### config.mk
export PLATFORM = asap7
export DESIGN_NAME = z88_memctl
export DESIGN_NICKNAME = d
export VERILOG_FILES = /design/src/rtl/z88_memctl.sv
export SDC_FILE = /design/constraint.sdc
export NUM_CORES = 1
export LEC_CHECK = 0
export BUFFER_PORTS_ARGS = -buffer_cell BUFx2_ASAP7_75t_R
export CORE_ASPECT_RATIO = 1.75
export CORE_MARGIN = 1.5
export CORE_UTILIZATION = 30
export CORNER = WC
export DETAILED_ROUTE_END_ITERATION = 12
export PLACE_DENSITY_LB_ADDON = 0.2
export SYNTH_ARGS = -nofsm -noshare
export SYNTH_HDL_FRONTEND = slang
export SYNTH_SLANG_ARGS = --single-unit
### constraint.sdc
# times in ps, capacitances in fF
create_clock -name clk -period 315 [get_ports clk]
set_input_delay 31.5 -clock clk [delete_from_list [all_inputs] [get_ports clk]]
set_output_delay 31.5 -clock clk [all_outputs]
set_load 10 [all_outputs]
### src/rtl/z88_memctl.sv
// z88_memctl: multi-slot memory sequencer between Blink strobes and async SRAM/EPROM.
//
// One access runs IDLE -> SETUP -> STROBE (WS+1 cycles) -> HOLD -> IDLE. Address, write data,
// slot and direction are latched on acceptance. Inputs that change during an access are
// ignored, and the access always runs its full sequence.
//
// Optional feature: define Z88_MEMCTL_WP_EN to add the wp_mask port. A write to a protected
// slot keeps the normal timing but never asserts mem_we_n, and pulses wp_fault on entry to HOLD.
//
// Ports:
//   clk, reset          master clock, synchronous active-high reset
//   ma, cs_n            Blink address and per-slot chip selects (active low, index 0 wins)
//   rd_n, wr_n, cdo     Blink read/write strobes and CPU write data
//   cdi, wait_n         registered read data and CPU wait request (active low)
//   mem_a, mem_dout     shared device address and write data
//   mem_din             shared device read data
//   mem_ce_n            per-device chip enables, one-hot-low or all high
//   mem_oe_n, mem_we_n  device output/write enables
//   busy                high whenever an access is in progress
//   wp_mask, wp_fault   write-protect bits (macro only) and blocked-write pulse
module z88_memctl #(
  parameter int unsigned NSLOTS = 4,
  parameter int unsigned AW = 19,
  parameter int unsigned WS = 2,
  parameter logic [NSLOTS-1:0] SLOT_PRESENT = {NSLOTS{1'b1}}
) (
  input  logic              clk,
  input  logic              reset,
  input  logic [AW-1:0]     ma,
  input  logic [NSLOTS-1:0] cs_n,
  input  logic              rd_n,
  input  logic              wr_n,
  input  logic [7:0]        cdo,
  output logic [7:0]        cdi,
  output logic              wait_n,
  output logic [AW-1:0]     mem_a,
  output logic [7:0]        mem_dout,
  input  logic [7:0]        mem_din,
  output logic [NSLOTS-1:0] mem_ce_n,
  output logic              mem_oe_n,
  output logic              mem_we_n,
  output logic              busy,
  output logic              wp_fault
`ifdef Z88_MEMCTL_WP_EN
  ,
  input  logic [NSLOTS-1:0] wp_mask
`endif
);

  localparam int unsigned SW = (NSLOTS > 1) ? $clog2(NSLOTS) : 1;

  localparam logic [1:0] IDLE   = 2'd0;
  localparam logic [1:0] SETUP  = 2'd1;
  localparam logic [1:0] STROBE = 2'd2;
  localparam logic [1:0] HOLD   = 2'd3;

  logic [1:0]        state_q;
  logic [3:0]        cnt_q;
  logic              is_read_q;
  logic              blocked_q;
  logic [7:0]        cdi_q;
  logic              wait_n_q;
  logic [AW-1:0]     mem_a_q;
  logic [7:0]        mem_dout_q;
  logic [NSLOTS-1:0] mem_ce_n_q;
  logic              mem_oe_n_q;
  logic              mem_we_n_q;
  logic              wp_fault_q;

  // Request decode: lowest-index active chip select wins.
  logic          any_cs;
  logic [SW-1:0] req_slot;
  logic          req;
  logic          req_present;
  logic          req_wp;
  logic          released;

  always_comb begin
    any_cs   = 1'b0;
    req_slot = '0;
    for (int unsigned i = 0; i < NSLOTS; i++) begin
      if (!cs_n[i] && !any_cs) begin
        any_cs   = 1'b1;
        req_slot = SW'(i);
      end
    end
  end

  always_comb begin
    req         = any_cs & (~rd_n | ~wr_n);
    req_present = SLOT_PRESENT[req_slot];
    released    = (&cs_n) & rd_n & wr_n;
`ifdef Z88_MEMCTL_WP_EN
    req_wp      = wp_mask[req_slot];
`else
    req_wp      = 1'b0;
`endif
  end

  always_ff @(posedge clk) begin
    if (reset) begin
      state_q    <= IDLE;
      cnt_q      <= '0;
      is_read_q  <= 1'b0;
      blocked_q  <= 1'b0;
      cdi_q      <= 8'hFF;
      wait_n_q   <= 1'b1;
      mem_a_q    <= '0;
      mem_dout_q <= '0;
      mem_ce_n_q <= '1;
      mem_oe_n_q <= 1'b1;
      mem_we_n_q <= 1'b1;
      wp_fault_q <= 1'b0;
    end else begin
      wp_fault_q <= 1'b0;
      case (state_q)
        IDLE: begin
          if (req) begin
            mem_a_q    <= ma;
            mem_dout_q <= cdo;
            // Both strobes low is treated as a read; the write is dropped.
            is_read_q  <= ~rd_n;
            blocked_q  <= rd_n & req_wp;
            if (req_present) begin
              state_q    <= SETUP;
              mem_ce_n_q <= ~(NSLOTS'(1) << req_slot);
              wait_n_q   <= 1'b0;
            end else begin
              // Unpopulated slot: open-bus data, no device cycle, no CPU wait.
              state_q <= HOLD;
              cdi_q   <= 8'hFF;
            end
          end
        end
        SETUP: begin
          state_q <= STROBE;
          cnt_q   <= 4'(WS);
          if (is_read_q) begin
            mem_oe_n_q <= 1'b0;
          end else if (!blocked_q) begin
            mem_we_n_q <= 1'b0;
          end
        end
        STROBE: begin
          if (cnt_q == 4'd0) begin
            state_q    <= HOLD;
            mem_oe_n_q <= 1'b1;
            mem_we_n_q <= 1'b1;
            wait_n_q   <= 1'b1;
            wp_fault_q <= blocked_q;
            if (is_read_q) begin
              cdi_q <= mem_din;
            end
          end else begin
            cnt_q <= cnt_q - 4'd1;
          end
        end
        HOLD: begin
          if (released) begin
            state_q    <= IDLE;
            mem_ce_n_q <= '1;
          end
        end
        default: state_q <= IDLE;
      endcase
    end
  end

  assign cdi      = cdi_q;
  assign wait_n   = wait_n_q;
  assign mem_a    = mem_a_q;
  assign mem_dout = mem_dout_q;
  assign mem_ce_n = mem_ce_n_q;
  assign mem_oe_n = mem_oe_n_q;
  assign mem_we_n = mem_we_n_q;
  assign busy     = (state_q != IDLE);
  assign wp_fault = wp_fault_q;

endmodule

### asap7_excerpts/config.mk
# Excerpt of asap7/config.mk
# The design's config.mk overrides what is set with ?=.
export DONT_USE_CELLS          = *x1p*_ASAP7* *xp*_ASAP7*
export DONT_USE_CELLS          += SDF* ICG*
export PLACE_DENSITY ?= 0.60
export MIN_ROUTING_LAYER       ?= M2
export MIN_CLK_ROUTING_LAYER   ?= M4
export MAX_ROUTING_LAYER       ?= M7
### asap7_excerpts/tech.lef
# Excerpt of asap7/lef/asap7_tech_1x_201209.lef
LAYER M2
  TYPE ROUTING ;
  DIRECTION HORIZONTAL ;
  WIDTH 0.018 ;
  PITCH 0.045 0.036 ;
END M2
LAYER M3
  TYPE ROUTING ;
  DIRECTION VERTICAL ;
  PITCH 0.036 ;
  WIDTH 0.018 ;
END M3
LAYER M4
  TYPE ROUTING ;
  DIRECTION HORIZONTAL ;
  PITCH 0.048 ;
  WIDTH 0.024 ;
END M4
LAYER M5
  TYPE ROUTING ;
  DIRECTION VERTICAL ;
  PITCH 0.048 ;
  WIDTH 0.024 ;
END M5
LAYER M6
  TYPE ROUTING ;
  DIRECTION HORIZONTAL ;
  PITCH 0.064 ;
  WIDTH 0.032 ;
END M6
LAYER M7
  TYPE ROUTING ;
  DIRECTION VERTICAL ;
  PITCH 0.064 ;
  WIDTH 0.032 ;
  TYPE ROUTING ;
  DIRECTION VERTICAL ;
END M7
# Excerpt of asap7/lef/asap7sc7p5t_28_R_1x_220121a.lef
SITE asap7sc7p5t
  CLASS CORE ;
  SIZE 0.054 BY 0.270 ;
END asap7sc7p5t
### asap7_excerpts/setRC.tcl
# Excerpt of asap7/setRC.tcl
# Resistance in kohm and capacitance in fF, per um of wire. Final timing uses extracted values instead.
set_layer_rc -layer M2 -resistance 4.62311E-02 -capacitance 1.84542E-01
set_layer_rc -layer M3 -resistance 3.63251E-02 -capacitance 1.53955E-01
set_layer_rc -layer M4 -resistance 2.03083E-02 -capacitance 1.89434E-01
set_layer_rc -layer M5 -resistance 1.93005E-02 -capacitance 1.71593E-01
set_layer_rc -layer M6 -resistance 1.18619E-02 -capacitance 1.76146E-01
set_layer_rc -layer M7 -resistance 1.25311E-02 -capacitance 1.47030E-01
set_wire_rc -signal -resistance 3.23151E-02 -capacitance 1.73323E-01
set_wire_rc -clock -resistance 5.13971E-02 -capacitance 1.44549E-01
### asap7_excerpts/cells.lib
/* Parts of the Liberty data used for synthesis and timing (excerpt, values as in the source).
   Cells: for some kinds of gate, the type with the most total area after synthesis of the first
   run. Some cells of the worst setup path after synthesis of the first run are included. Some of
   that path's arcs have their delay table, in full. All files have the units and conditions of the
   first. Everything else is left out. */
/* asap7/lib/NLDM/asap7sc7p5t_INVBUF_RVT_SS_nldm_220122.lib.gz */
library (asap7sc7p5t_INVBUF_RVT_SS_nldm_211120) {
  delay_model : table_lookup;
  capacitive_load_unit (1,ff);
  leakage_power_unit : "1pW";
  time_unit : "1ps";
  voltage_unit : "1V";
  nom_temperature : 100;
  nom_voltage : 0.63;
  operating_conditions (PVT_0P63V_100C) {
    process : 1;
    temperature : 100;
    voltage : 0.63;
  }
  lu_table_template (delay_template_7x7_x1) {
    variable_1 : input_net_transition;
    variable_2 : total_output_net_capacitance;
  }
  cell (BUFx6f_ASAP7_75t_R) {
    area : 0.1458;
    leakage_power () {
      value : 5657.71;
    }
    pin (Y) {
      direction : output;
      function : "A";
      max_capacitance : 184.32;
      timing () {
        related_pin : "A";
        timing_sense : positive_unate;
        timing_type : combinational;
        cell_fall (delay_template_7x7_x1) {
          index_1 ("5, 10, 20, 40, 80, 160, 320");
          index_2 ("2.88, 5.76, 11.52, 23.04, 46.08, 92.16, 184.32");
          values ( \
            "23.4347, 26.8166, 32.4494, 42.4492, 61.4884, 99.0754, 174.014", \
            "25.3251, 28.6431, 34.2268, 44.2316, 63.2571, 100.827, 175.808", \
            "28.8082, 32.1925, 37.8381, 47.8333, 66.8814, 104.484, 179.415", \
            "35.6888, 39.0962, 44.7122, 54.6717, 73.7153, 111.175, 186.126", \
            "45.8207, 49.4843, 55.4354, 65.6246, 84.6795, 122.125, 197.015", \
            "59.1864, 63.2342, 69.599, 80.1976, 99.4632, 136.81, 211.456", \
            "76.2117, 80.7925, 87.8708, 99.0524, 118.571, 156.154, 230.7" \
          );
        }
      }
    }
    pin (A) {
      direction : input;
      capacitance : 1.11924;
      rise_capacitance : 1.11924;
      fall_capacitance : 1.11802;
    }
  }
  cell (INVx1_ASAP7_75t_R) {
    area : 0.04374;
    leakage_power () {
      value : 707.158;
    }
    pin (Y) {
      direction : output;
      function : "!A";
      max_capacitance : 46.08;
    }
    pin (A) {
      direction : input;
      capacitance : 0.578766;
      rise_capacitance : 0.578766;
      fall_capacitance : 0.578112;
    }
  }
}
/* asap7/lib/NLDM/asap7sc7p5t_OA_RVT_SS_nldm_211120.lib.gz */
library (asap7sc7p5t_OA_RVT_SS_nldm_211120) {
  cell (OA211x2_ASAP7_75t_R) {
    area : 0.11664;
    leakage_power () {
      value : 2244.72;
    }
    pin (Y) {
      direction : output;
      function : "(A1 * B * C) + (A2 * B * C)";
      max_capacitance : 92.16;
    }
    pin (A1) {
      direction : input;
      capacitance : 0.452518;
      rise_capacitance : 0.450054;
      fall_capacitance : 0.452518;
    }
    pin (A2) {
      direction : input;
      capacitance : 0.481403;
      rise_capacitance : 0.481403;
      fall_capacitance : 0.480953;
    }
    pin (B) {
      direction : input;
      capacitance : 0.364942;
      rise_capacitance : 0.364942;
      fall_capacitance : 0.359935;
    }
    pin (C) {
      direction : input;
      capacitance : 0.375156;
      rise_capacitance : 0.375156;
      fall_capacitance : 0.368269;
    }
  }
}
/* asap7/lib/NLDM/asap7sc7p5t_SEQ_RVT_SS_nldm_220123.lib */
library (asap7sc7p5t_SEQ_RVT_SS_nldm_220123) {
  cell (DFFHQNx1_ASAP7_75t_R) {
    area : 0.2916;
    leakage_power () {
      value : 3148.24;
    }
    pin (QN) {
      direction : output;
      function : "IQN";
      max_capacitance : 46.08;
    }
    pin (CLK) {
      direction : input;
      capacitance : 0.446638;
      rise_capacitance : 0.446567;
      fall_capacitance : 0.446638;
    }
    pin (D) {
      direction : input;
      capacitance : 0.524726;
      rise_capacitance : 0.524726;
      fall_capacitance : 0.518657;
    }
    ff (IQN,IQNN) {
      clocked_on : "CLK";
      next_state : "!D";
    }
  }
}
/* asap7/lib/NLDM/asap7sc7p5t_SIMPLE_RVT_SS_nldm_211120.lib.gz */
library (asap7sc7p5t_SIMPLE_RVT_SS_nldm_211120) {
  lu_table_template (delay_template_7x7_x1) {
    variable_1 : input_net_transition;
    variable_2 : total_output_net_capacitance;
  }
  cell (NAND2x2_ASAP7_75t_R) {
    area : 0.1458;
    pin (Y) {
      direction : output;
      function : "(!A) + (!B)";
      max_capacitance : 92.16;
      timing () {
        related_pin : "A";
        timing_sense : negative_unate;
        timing_type : combinational;
        cell_fall (delay_template_7x7_x1) {
          index_1 ("5, 10, 20, 40, 80, 160, 320");
          index_2 ("1.44, 2.88, 5.76, 11.52, 23.04, 46.08, 92.16");
          values ( \
            "10.3415, 13.5526, 19.9068, 32.5684, 57.8517, 108.4, 209.45", \
            "11.9197, 15.1628, 21.5337, 34.2076, 59.4961, 110.036, 211.097", \
            "14.4931, 17.9546, 24.353, 37.0428, 62.3355, 112.922, 213.964", \
            "18.0877, 22.2711, 29.5477, 42.3954, 67.8108, 118.334, 219.322", \
            "22.9801, 28.4405, 37.457, 52.4143, 78.4408, 128.846, 230.238", \
            "28.4768, 36.2858, 48.2691, 67.5637, 97.9815, 150.687, 251.594", \
            "33.2281, 44.5056, 62.0532, 88.3491, 127.489, 189.417, 294.918" \
          );
        }
      }
    }
    pin (A) {
      direction : input;
      capacitance : 1.79122;
      rise_capacitance : 1.79122;
      fall_capacitance : 1.73033;
    }
    pin (B) {
      direction : input;
      capacitance : 1.91095;
      rise_capacitance : 1.91095;
      fall_capacitance : 1.90864;
    }
  }
  cell (OR2x2_ASAP7_75t_R) {
    area : 0.08748;
    leakage_power () {
      value : 1874.86;
    }
    pin (Y) {
      direction : output;
      function : "(A) + (B)";
      max_capacitance : 92.16;
      timing () {
        related_pin : "B";
        timing_sense : positive_unate;
        timing_type : combinational;
        cell_fall (delay_template_7x7_x1) {
          index_1 ("5, 10, 20, 40, 80, 160, 320");
          index_2 ("1.44, 2.88, 5.76, 11.52, 23.04, 46.08, 92.16");
          values ( \
            "34.7275, 39.9326, 48.5445, 63.5951, 92.0088, 148.013, 259.644", \
            "35.9717, 41.1937, 49.8034, 64.8681, 93.2879, 149.302, 260.933", \
            "38.7949, 44.0292, 52.6406, 67.7275, 96.1593, 152.161, 263.814", \
            "45.0362, 50.2291, 58.7949, 73.7992, 102.232, 158.231, 269.898", \
            "54.9314, 60.3567, 69.2034, 84.3822, 112.741, 168.696, 280.325", \
            "68.0099, 73.7412, 82.8681, 98.4139, 127.151, 182.829, 294.345", \
            "84.452, 90.7767, 100.509, 116.217, 145.016, 201.208, 313.146" \
          );
        }
      }
    }
    pin (A) {
      direction : input;
      capacitance : 0.473034;
      rise_capacitance : 0.464643;
      fall_capacitance : 0.473034;
    }
    pin (B) {
      direction : input;
      capacitance : 0.486821;
      rise_capacitance : 0.486821;
      fall_capacitance : 0.485815;
    }
  }
}
Cells and area after synthesis of the first run, for the excerpt's cell types
Instances and area: DFFHQNx1 (number 49, area 14.288 µm²); BUFx6f (number 30, area 4.374 µm²); OA211x2 (number 29, area 3.383 µm²); OR2x2 (number 37, area 3.237 µm²); INVx1 (number 52, area 2.274 µm²); NAND2x2 (number 1, area 0.146 µm²); other types (21) (number 83, area 7.859 µm²); all cells (number 281, area 35.561 µm²).

Slew, load and delay along the worst setup path after synthesis of the first run
Ideal clock, no wire load.

Path type: register to register. Clock arrival at the launching flip-flop: 0.0 ps.

Arcs: DFFHQNx1 (timing arc CLK to QN, transitions rise to rise, slew at the input 0.0 ps, fanout 1, load capacitance 1.12 fF, arc delay 71.3 ps, output arrival 71.3 ps); BUFx6f (timing arc A to Y, transitions rise to rise, slew at the input 34.2 ps, fanout 9, load capacitance 6.98 fF, arc delay 35.9 ps, output arrival 107.2 ps); NAND2x2 (timing arc A to Y, transitions rise to fall, slew at the input 23.2 ps, fanout 5, load capacitance 13.31 fF, arc delay 41.8 ps, output arrival 149.1 ps); OR3x2 (timing arc A to Y, transitions fall to fall, slew at the input 72.8 ps, fanout 5, load capacitance 4.33 fF, arc delay 80.0 ps, output arrival 229.1 ps); BUFx6f (timing arc A to Y, transitions fall to fall, slew at the input 38.7 ps, fanout 10, load capacitance 5.46 fF, arc delay 38.3 ps, output arrival 267.4 ps); OR2x2 (timing arc B to Y, transitions fall to fall, slew at the input 17.1 ps, fanout 1, load capacitance 0.36 fF, arc delay 34.0 ps, output arrival 301.4 ps); OA211x2 (timing arc B to Y, transitions fall to fall, slew at the input 12.3 ps, fanout 1, load capacitance 1.12 fF, arc delay 53.7 ps, output arrival 355.1 ps); BUFx6f (timing arc A to Y, transitions fall to fall, slew at the input 22.9 ps, fanout 1, load capacitance 0.52 fF, arc delay 27.0 ps, output arrival 382.1 ps).

Data arrival time: 382.1 ps. Required time: 307.1 ps. Slack: -75.0 ps.

==> impl_metrics.json, run 1 <==
{
  "run_status": "complete, but fails checks",
  "failed_checks": "setup timing",
  "flow.area_growth_from_synthesis_pct": 23.2,
  "clock_skew_ps": 5.17,
  "clock_latency_ps": 84,
  "rsz0062_at_grt": "true",
  "drv_cap": 0,
  "cts.clk_slew.worst_paths_ps": 42,
  "timing.critical_path.from": "state_q[0]$_SDFFE_PP0P_",
  "synth.avg_cell_area_um2": 0.127,
  "timing.max_slew.rel_slack_pct": 68.6,
  "place.detailed.hpwl_um": 623,
  "critPathTopFamily": "simple AND/OR/NAND/NOR gates",
  "crit_path_max_fanout": 9,
  "dr_wl_m3_um": 415,
  "cts_tree": "done",
  "p_leak_nw": 532,
  "worst_setup_path_end_kind": "flop",
  "final_setup_violations": 46,
  "critical-path-slowest-cell": "DFFHQNx1_ASAP7_75t_R",
  "fp-row-count": 52,
  "synth_area_leaders": "DFFHQNx1_ASAP7_75t_R 40%, BUFx6f_ASAP7_75t_R 12%, OA211x2_ASAP7_75t_R 9.5%",
  "type_of_origin_of_the_critical_path": "flop",
  "cts-htree-levels": 2,
  "drc": 0,
  "tritoncts.num_buffers": 5,
  "die_w_um": 11.2,
  "wire_length_of_the_first_global_routing_pass_um": 1230,
  "worstHoldStart": "reset",
  "antenna_left": 0,
  "synth_area_um2": 35.6,
  "fin_crit_ps": 348,
  "wl_per_cell_um": 1.71,
  "timing.rr.start": "state_q[0]$_SDFFE_PP0P_",
  "worstMarginPinSlew_ps": 100,
  "power_density_cells_nw_per_um2": 10400,
  "synth_top_area_share_pct": 40.2,
  "yosysWarningCount": 1,
  "setup_slack_ps": -33.1,
  "worst-endpoint-arrival_ps": 431,
  "grt.total_usage_pct": 5.04,
  "cts.sinks": 49,
  "maximum_number_of_pins_on_one_net_before_global_route_repair": 32,
  "drt-total-wl_um": 794,
  "syn_inst": 281,
  "area_inside_the_core_boundary_um2": 115,
  "path_buf_inv": 2,
  "clock_tree.root_cell": "BUFx4_ASAP7_75t_R",
  "floorplan.initialDensity_pct": 30.9,
  "finalCritPeriodShare_pct": 111,
  "die_area_um2": 195,
  "share_of_cells_above_drive_strength_1_pct": 57.3,
  "yosys.cell_types.count": 27,
  "max_clk_rate_mhz": 2870,
  "irDropWorstVdd_mv": 2.23,
  "avgViaCountPerCell": 5.34,
  "port_buffers": 85,
  "num-fill-cells": 617,
  "global_placement_routability_congestion": 0.496,
  "hold_class": "in2reg",
  "synth.yosys.seq_area_share_pct": 40.2,
  "timing_max_transition_violations_final": 0,
  "dieHeight_um": 17.4,
  "m4_length_um": 49,
  "yosysTopAreaCell": "DFFHQNx1_ASAP7_75t_R",
  "place_ws_ps": -15.2,
  "ioPinCount": 87,
  "via_count": 2481,
  "crit_path_cell_trace": "NAND2x2, BUFx3, OR3x2, BUFx4f, OR2x2, OA211x2",
  "vias_in_the_first_global_route": 2531,
  "critical_path_required_ps": 397,
  "cts.path.max_buffers": 2,
  "timing.final.hold_violations": 0,
  "antenna_cells_inserted": 0,
  "drt_pass1_iterations": 3,
  "drt_iter0_markers": 94,
  "final_net_count": 403,
  "criticalPathCategory": "reg2reg",
  "hold_slack_ps": 6.80,
  "postSynthNetCount": 324,
  "m2Wirelength_um": 257,
  "synth-seq-cells": 49,
  "grt_remaining_overflow": 0,
  "totalPowerFinal_w": 0.000455,
  "cp_slowest_stage_delay_ps": 100
}
## per-layer routing
layer / vias to the layer above / share of wire, % / track usage [%]
M1: 1026 / - / -
M2: 1256 / 32 / 8.43
M3: 134 / 52 / 11.1
M4: 65 / 6.2 / 1.89
M5: 0 / 9.1 / 2.99
M6: 0 / 0 / 0
M7: - / 0 / 0
## registers in the layout, summed over array words and instances (netlist names)
| register | flops |
|---|---|
| cdi | 8 |
| cnt_q | 4 |
| mem_oe_n | 1 |
| mem_dout | 8 |
| mem_ce_n | 4 |
| state_q | 2 |
| wait_n | 1 |
| is_read_q | 1 |
| mem_a | 19 |
| mem_we_n | 1 |
## power breakdown
| part | internal (W) | leakage, nW | switching (W) |
|---|---|---|---|
| Clock | 0.0000419 | 16.3 | 0.0000463 |
| Combinational | 0.0000731 | 371 | 0.000115 |
| Sequential | 0.000172 | 145 | 0.00000673 |
| Total | 0.000287 | 532 | 0.000168 |
## cells in the mapped netlist, drive strengths merged
library cell   n
OR4            3
AND2           3
OR3            5
INV           52
NAND3          1
OR2           37
NOR2           3
AOI21          4
AND4           3
AO21          13
OA33           3
NAND2         17
TIELO          1
OA211         29
OR5            1
BUF           44
OAI21          2
OA21           5
DFFHQN        49
NOR3           1
AND3           3
AND5           1
AOI211         1
## kinds of logic after synthesis
family,count (synthesis),share of synthesized area [%]
buffers and inverters,96,21.6
AND/OR/NAND/NOR,78,20.2
AO/OA/AOI/OAI,57,17.8
flip-flops,49,40.2
other,1,0.123
## repair_timing
action	4_1_cts	5_1_grt
setup buffers	3	0
gates cloned	0	1
pin swaps	7	2
hold endpoints to repair	1	0
hold buffers	1	0
endpoints found under the setup margin	48	49
gates resized for setup	25	5
## cell usage in the layout, fill, tap and decap left out, types with 2 or more instances in the layout
master	instances
BUFx2_ASAP7_75t_R	99
INVx1_ASAP7_75t_R	51
DFFHQNx1_ASAP7_75t_R	49
OR2x2_ASAP7_75t_R	37
OA211x2_ASAP7_75t_R	29
NAND2x1_ASAP7_75t_R	16
AO21x1_ASAP7_75t_R	13
BUFx6f_ASAP7_75t_R	8
BUFx3_ASAP7_75t_R	7
OA21x2_ASAP7_75t_R	5
BUFx4_ASAP7_75t_R	5
AOI21x1_ASAP7_75t_R	4
OR3x1_ASAP7_75t_R	4
AND4x1_ASAP7_75t_R	3
AND2x2_ASAP7_75t_R	3
AND3x1_ASAP7_75t_R	3
OA33x2_ASAP7_75t_R	3
OR4x1_ASAP7_75t_R	3
BUFx4f_ASAP7_75t_R	3
NOR2x2_ASAP7_75t_R	2
OAI21x1_ASAP7_75t_R	2
## path summary, 6_finish.rpt
check,end,slack (ps),cells past startpoint
setup / recovery,mem_a[2]$_SDFFE_PP0P_,-33,6
hold / removal,state_q[0]$_SDFFE_PP0P_,7,3
setup reg to reg,mem_a[2]$_SDFFE_PP0P_,-33,6
hold reg to reg,wait_n$_SDFFE_PP1P_,78,1
## layout make-up
type                       instances  area, um^2  share of cell area [%]
sequential                        49        14.3                    32.6
clock buffer                       8       0.948                    2.16
tap                              104        3.03                    6.92
tie                                1      0.0437                  0.0998
inverter                          52        2.32                    5.29
multi-input combinational        135        13.8                    31.5
timing repair buffer             116        9.37                    21.4
## worst register-to-register path: cells and delay by family, from the launching register on
family                 cells  stage delay, ps
AOI/OAI and AO/OA          1              52
and+or+nand+nor            3             122
DFF                        1             100
buffers and inverters      2              73
## stage by stage
stage / util [%] / area [um^2] / cells / setup TNS (ps)
floorplan: - / 35.6 / 281 / -2461
global placement: 36.0 / 41.5 / 452 / -307
detailed placement: 36.0 / 41.5 / 452 / -414
CTS: 37.9 / 43.6 / 464 / -1123
global route: 38.0 / 43.8 / 465 / -1635
finish: 38.0 / 43.8 / 465 / -1163
Note: power is estimated with default switching activity, not from simulation.
==> run 2: changes to the inputs <==
Settings changed: CORE_ASPECT_RATIO 1.75 to 0.75.
==> impl_metrics.json, run 2 (same netlist as run 1, synthesis figures left out) <==
{
  "run_status": "complete, but fails checks",
  "failed_checks": "setup timing",
  "grt_remaining_overflow": 0,
  "design_area_um2": 42.4,
  "avgViaCountPerCell": 5.71,
  "irDropWorstVdd_mv": 2.45,
  "criticalPathCategory": "reg2reg",
  "hold_slack_ps": 6.66,
  "cts-htree-levels": 2,
  "final_net_count": 404,
  "vias_in_the_first_global_route": 2448,
  "critical_path_required_ps": 400,
  "clock_tree.root_cell": "BUFx4_ASAP7_75t_R",
  "timing.final.hold_violations": 0,
  "port_buffers": 85,
  "die_area_um2": 194,
  "antenna_left": 0,
  "drt_iter0_markers": 42,
  "crit_path_max_fanout": 16,
  "share_of_cells_above_drive_strength_1_pct": 56.9,
  "ioPinCount": 87,
  "cts.path.max_buffers": 2,
  "cts.sinks": 49,
  "rsz0062_at_grt": "true",
  "power_density_cells_nw_per_um2": 10800,
  "layout.cells.most_common": "BUFx2_ASAP7_75t_R",
  "wire_length_of_the_first_global_routing_pass_um": 1150,
  "drt-total-wl_um": 728,
  "worst_setup_path_end_kind": "flop",
  "max_clk_rate_mhz": 2890,
  "drc": 0,
  "worstHoldStart": "mem_din[7]",
  "maxUsedRoutingLayer": "M5",
  "timing.critical_path.from": "state_q[1]$_SDFFE_PP0P_",
  "cts_tree": "done",
  "dr_wl_m3_um": 297,
  "drv_cap": 0,
  "global_placement_routability_congestion": 0.526,
  "totalPowerFinal_w": 0.000460,
  "m4_length_um": 68,
  "setup_slack_ps": -31.6,
  "wl_per_cell_um": 1.69,
  "finalCritPeriodShare_pct": 110,
  "dpl_cell_area_um2": 40.6,
  "timing.rr.start": "state_q[1]$_SDFFE_PP0P_",
  "final_setup_violations": 43,
  "flow.area_growth_from_synthesis_pct": 19.3,
  "largest_reg_flops": 19,
  "type_of_origin_of_the_critical_path": "flop",
  "fp-row-count": 34,
  "clock_skew_ps": 5.34,
  "via_count": 2455,
  "place_ws_ps": -30.0,
  "most-common-layout-cells": "107 x BUFx2_ASAP7_75t_R, 51 x INVx1_ASAP7_75t_R, 49 x DFFHQNx1_ASAP7_75t_R, 37 x OR2x2_ASAP7_75t_R, 29 x OA211x2_ASAP7_75t_R",
  "dieHeight_um": 12.4,
  "grt.total_usage_pct": 4.67,
  "die_w_um": 15.6,
  "hold_class": "in2reg",
  "place.detailed.instances": 417,
  "area_inside_the_core_boundary_um2": 115,
  "cts.clk_slew.worst_paths_ps": 43,
  "drt_pass1_iterations": 4,
  "floorplan.initialDensity_pct": 30.9,
  "tritoncts.num_buffers": 5,
  "m2Wirelength_um": 312,
  "p_leak_nw": 525,
  "timing.max_slew.rel_slack_pct": 73.6,
  "clock_latency_ps": 84,
  "antenna_cells_inserted": 0,
  "fin_crit_ps": 347,
  "place.detailed.hpwl_um": 581,
  "maximum_number_of_pins_on_one_net_before_global_route_repair": 22,
  "worstMarginPinSlew_ps": 84.6,
  "layoutNonFillerInstCount": 430,
  "timing_max_transition_violations_final": 0,
  "worst-endpoint-arrival_ps": 431
}
run 2: per-layer routing:
metal	global-route usage, %	vias to the layer above
M4	2.52	54
M5	1.99	0
M7	0	-
M6	0	0
M1	-	1028
M2	10.3	1248
M3	8.18	125
run 2: power breakdown:
group | total [W] | internal, W | switching, W
Clock | 0.0000996 | 0.0000502 | 0.0000493
Combinational | 0.000181 | 0.0000692 | 0.000112
Sequential | 0.000179 | 0.000172 | 0.00000690
Total | 0.000460 | 0.000291 | 0.000168
run 2: worst paths after layout:
kind | slack [ps] | cells past startpoint | endpoint
setup / recovery | -32 | 5 | cdi[0]$_SDFFE_PP1P_
setup reg to reg | -32 | 5 | cdi[0]$_SDFFE_PP1P_
hold / removal | 7 | 3 | cdi[7]$_SDFFE_PP1P_
hold reg to reg | 78 | 1 | mem_we_n$_SDFFE_PP1P_
run 2: worst max-delay path, cell delays in order (launching register included):
cell and delay (ps):
DFFHQNx1_ASAP7_75t_R 100, BUFx2_ASAP7_75t_R 50, OR5x1_ASAP7_75t_R 79, BUFx6f_ASAP7_75t_R 42, OR2x2_ASAP7_75t_R 40, AO21x1_ASAP7_75t_R 31
run 2: area by class of cell:
class                   count  area (um^2)
fillers                   607         72.6
flip-flops and latches     49         14.3
multi-input cells         135         13.6
repair buffers            117         9.11
inverters                  52         2.29
well taps                  68         1.98
clock buffers               6        0.948
clock inverters             2        0.175
tie cells                   1       0.0437
run 2: timing repair:
item,CTS,global route
gates resized for setup,9,1
pin swaps,1,1
setup endpoints to repair,42,48
hold endpoints to repair,3,0
setup buffers,3,0
hold buffers,2,0
run 2: stage by stage:
step	utilization [%]	setup TNS [ps]
3_5_place_dp	35.3	-863
5_1_grt	36.9	-1428
6_report	36.9	-1056
3_3_place_gp	35.3	-598
2_1_floorplan	-	-2461
4_1_cts	36.9	-1081
==> run 3: changes to the inputs <==
Clock period 315 ps to 300 ps, I/O delays scaled along.
==> impl_metrics.json, run 3 (same netlist as run 1, synthesis figures left out) <==
{
  "worst-endpoint-arrival_ps": 427,
  "power_density_cells_nw_per_um2": 10900,
  "num-fill-cells": 588,
  "antenna_cells_inserted": 0,
  "fin_crit_ps": 345,
  "final_setup_violations": 47,
  "most-common-layout-cells": "100 x BUFx2_ASAP7_75t_R, 50 x INVx1_ASAP7_75t_R, 49 x DFFHQNx1_ASAP7_75t_R, 37 x OR2x2_ASAP7_75t_R, 29 x OA211x2_ASAP7_75t_R",
  "irDropWorstVdd_mv": 2.53,
  "ioPinCount": 87,
  "drv_cap": 0,
  "share_of_cells_above_drive_strength_1_pct": 58.4,
  "sequential_cell_area_um2": 14.3,
  "m4_length_um": 62,
  "worstHoldStart": "mem_din[3]",
  "hold_class": "in2reg",
  "avgViaCountPerCell": 5.57,
  "finalCritPeriodShare_pct": 115,
  "cts-htree-levels": 2,
  "dieHeight_um": 12.4,
  "timing_max_transition_violations_final": 0,
  "final_net_count": 412,
  "via_count": 2440,
  "drt-total-wl_um": 725,
  "dpl_cell_area_um2": 40.9,
  "failed_checks": "setup timing",
  "wl_per_cell_um": 1.66,
  "area_occupied_by_multi_input_gates_um2": 13.8,
  "cts.clk_slew.worst_paths_ps": 42,
  "critical_path_required_ps": 382,
  "global_placement_routability_congestion": 0.522,
  "setup_slack_ps": -45.1,
  "drt_iter0_markers": 35,
  "area_inside_the_core_boundary_um2": 115,
  "drt_pass1_iterations": 3,
  "clock_latency_ps": 85,
  "maximum_number_of_pins_on_one_net_before_global_route_repair": 22,
  "clock_skew_ps": 5.53,
  "floorplan.initialDensity_pct": 30.9,
  "worstMarginPinSlew_ps": 86.5,
  "flow.area_growth_from_synthesis_pct": 22.5,
  "timing.rr.start": "state_q[0]$_SDFFE_PP0P_",
  "rsz0062_at_grt": "true",
  "m2Wirelength_um": 315,
  "grt_remaining_overflow": 0,
  "place.detailed.hpwl_um": 567,
  "die_w_um": 15.6,
  "run_status": "complete, but fails checks",
  "holdPathEnd": "cdi[3]$_SDFFE_PP1P_",
  "cts.path.max_buffers": 2,
  "max_clk_rate_mhz": 2900,
  "worst_setup_path_end_kind": "flop",
  "flop2flop_setup_slack_ps": -45,
  "timing.max_slew.rel_slack_pct": 73.0,
  "port_buffers": 85,
  "die_area_um2": 194,
  "worst_hold_path.num_cells": 3,
  "grt.total_usage_pct": 4.58,
  "antenna_left": 0,
  "finalCoreUtilization_pct": 37.9,
  "dr_wl_m3_um": 285,
  "vias_in_the_first_global_route": 2469,
  "design_area_um2": 43.6,
  "cts.sinks": 49,
  "cts_tree": "done",
  "rr_worst_depth": 6,
  "layout.cells.most_common": "BUFx2_ASAP7_75t_R",
  "fp-row-count": 34,
  "crit_path_max_fanout": 16,
  "p_leak_nw": 552,
  "clock_tree.root_cell": "BUFx4_ASAP7_75t_R",
  "type_of_origin_of_the_critical_path": "flop",
  "regToRegEndpoint": "mem_a[12]$_SDFFE_PP0P_",
  "largest_reg_flops": 19,
  "tritoncts.num_buffers": 5,
  "timing.final.hold_violations": 0,
  "wire_length_of_the_first_global_routing_pass_um": 1140,
  "drc": 0,
  "criticalPathCategory": "reg2reg"
}
run 3: where the power goes:
group | total, W | switching [W] | leakage [nW] | internal (W)
clock network | 0.0000871 | 0.0000503 | 14.6 | 0.0000369
logic | 0.000200 | 0.000119 | 392 | 0.0000806
registers | 0.000188 | 0.00000683 | 145 | 0.000181
run 3: how the worst max path moves through the flow:
stage | from | endpoint | slack, ps | cells past startpoint
final | state_q[0]$_SDFFE_PP0P_ | mem_a[12]$_SDFFE_PP0P_ | -45 | 6
after global routing | state_q[1]$_SDFFE_PP0P_ | mem_a[12]$_SDFFE_PP0P_ | -54 | 6
after CTS | state_q[0]$_SDFFE_PP0P_ | mem_a[12]$_SDFFE_PP0P_ | -42 | 6
after detailed placement | state_q[1]$_SDFFE_PP0P_ | mem_a[6]$_SDFFE_PP0P_ | -33 | 5
after global placement | state_q[0]$_SDFFE_PP0P_ | mem_a[9]$_SDFFE_PP0P_ | -35 | 5
after floorplan | state_q[0]$_SDFFE_PP0P_ | mem_a[5]$_SDFFE_PP0P_ | -87 | 7
run 3: critical path, stage by stage, from the launching register on:
cell	delay (ps)
DFFHQNx1_ASAP7_75t_R	100
NAND2x2_ASAP7_75t_R	21
BUFx3_ASAP7_75t_R	29
OR3x2_ASAP7_75t_R	62
BUFx6f_ASAP7_75t_R	39
OR2x2_ASAP7_75t_R	38
OA211x2_ASAP7_75t_R	52
run 3: what timing repair did:
action,in CTS,in global routing
hold endpoints to repair,2,1
gates resized for setup,9,26
setup buffers,4,1
endpoints found under the setup margin,48,52
pin swaps,1,7
hold buffers,3,1
run 3: per-stage QoR:
stage / hold WS (ps) / setup WS [ps] / TNS, ps / std cells / total power, W
after floorplan: 67.1 / -87.4 / -3124 / 281 / 0.000371
after global placement: 76.6 / -35.5 / -1207 / 421 / 0.000381
after detailed placement: 74.7 / -33.0 / -1147 / 421 / 0.000381
after CTS: 3.30 / -41.6 / -1681 / 436 / 0.000474
after global routing: 0.0376 / -53.7 / -2130 / 438 / 0.000493
final: 5.20 / -45.1 / -1726 / 438 / 0.000475
run 3: per-layer routing:
layer	up-vias	track usage, %	part of all wire (%)
M7	-	0	0
M6	0	0	0
M5	0	2.29	8.4
M4	57	2.44	8.6
M3	121	7.78	39
M2	1218	10.1	43
M1	1044	-	-
run 3: layout make-up:
class                      count  share of cell area, %
clock buffer                   6                   1.64
clock inverter                 2                  0.335
inverter                      52                   5.39
multi-input combinational    135                   31.6
sequential                    49                   32.8
tap                           68                   4.55
tie                            1                  0.100
timing repair buffer         125                   23.6
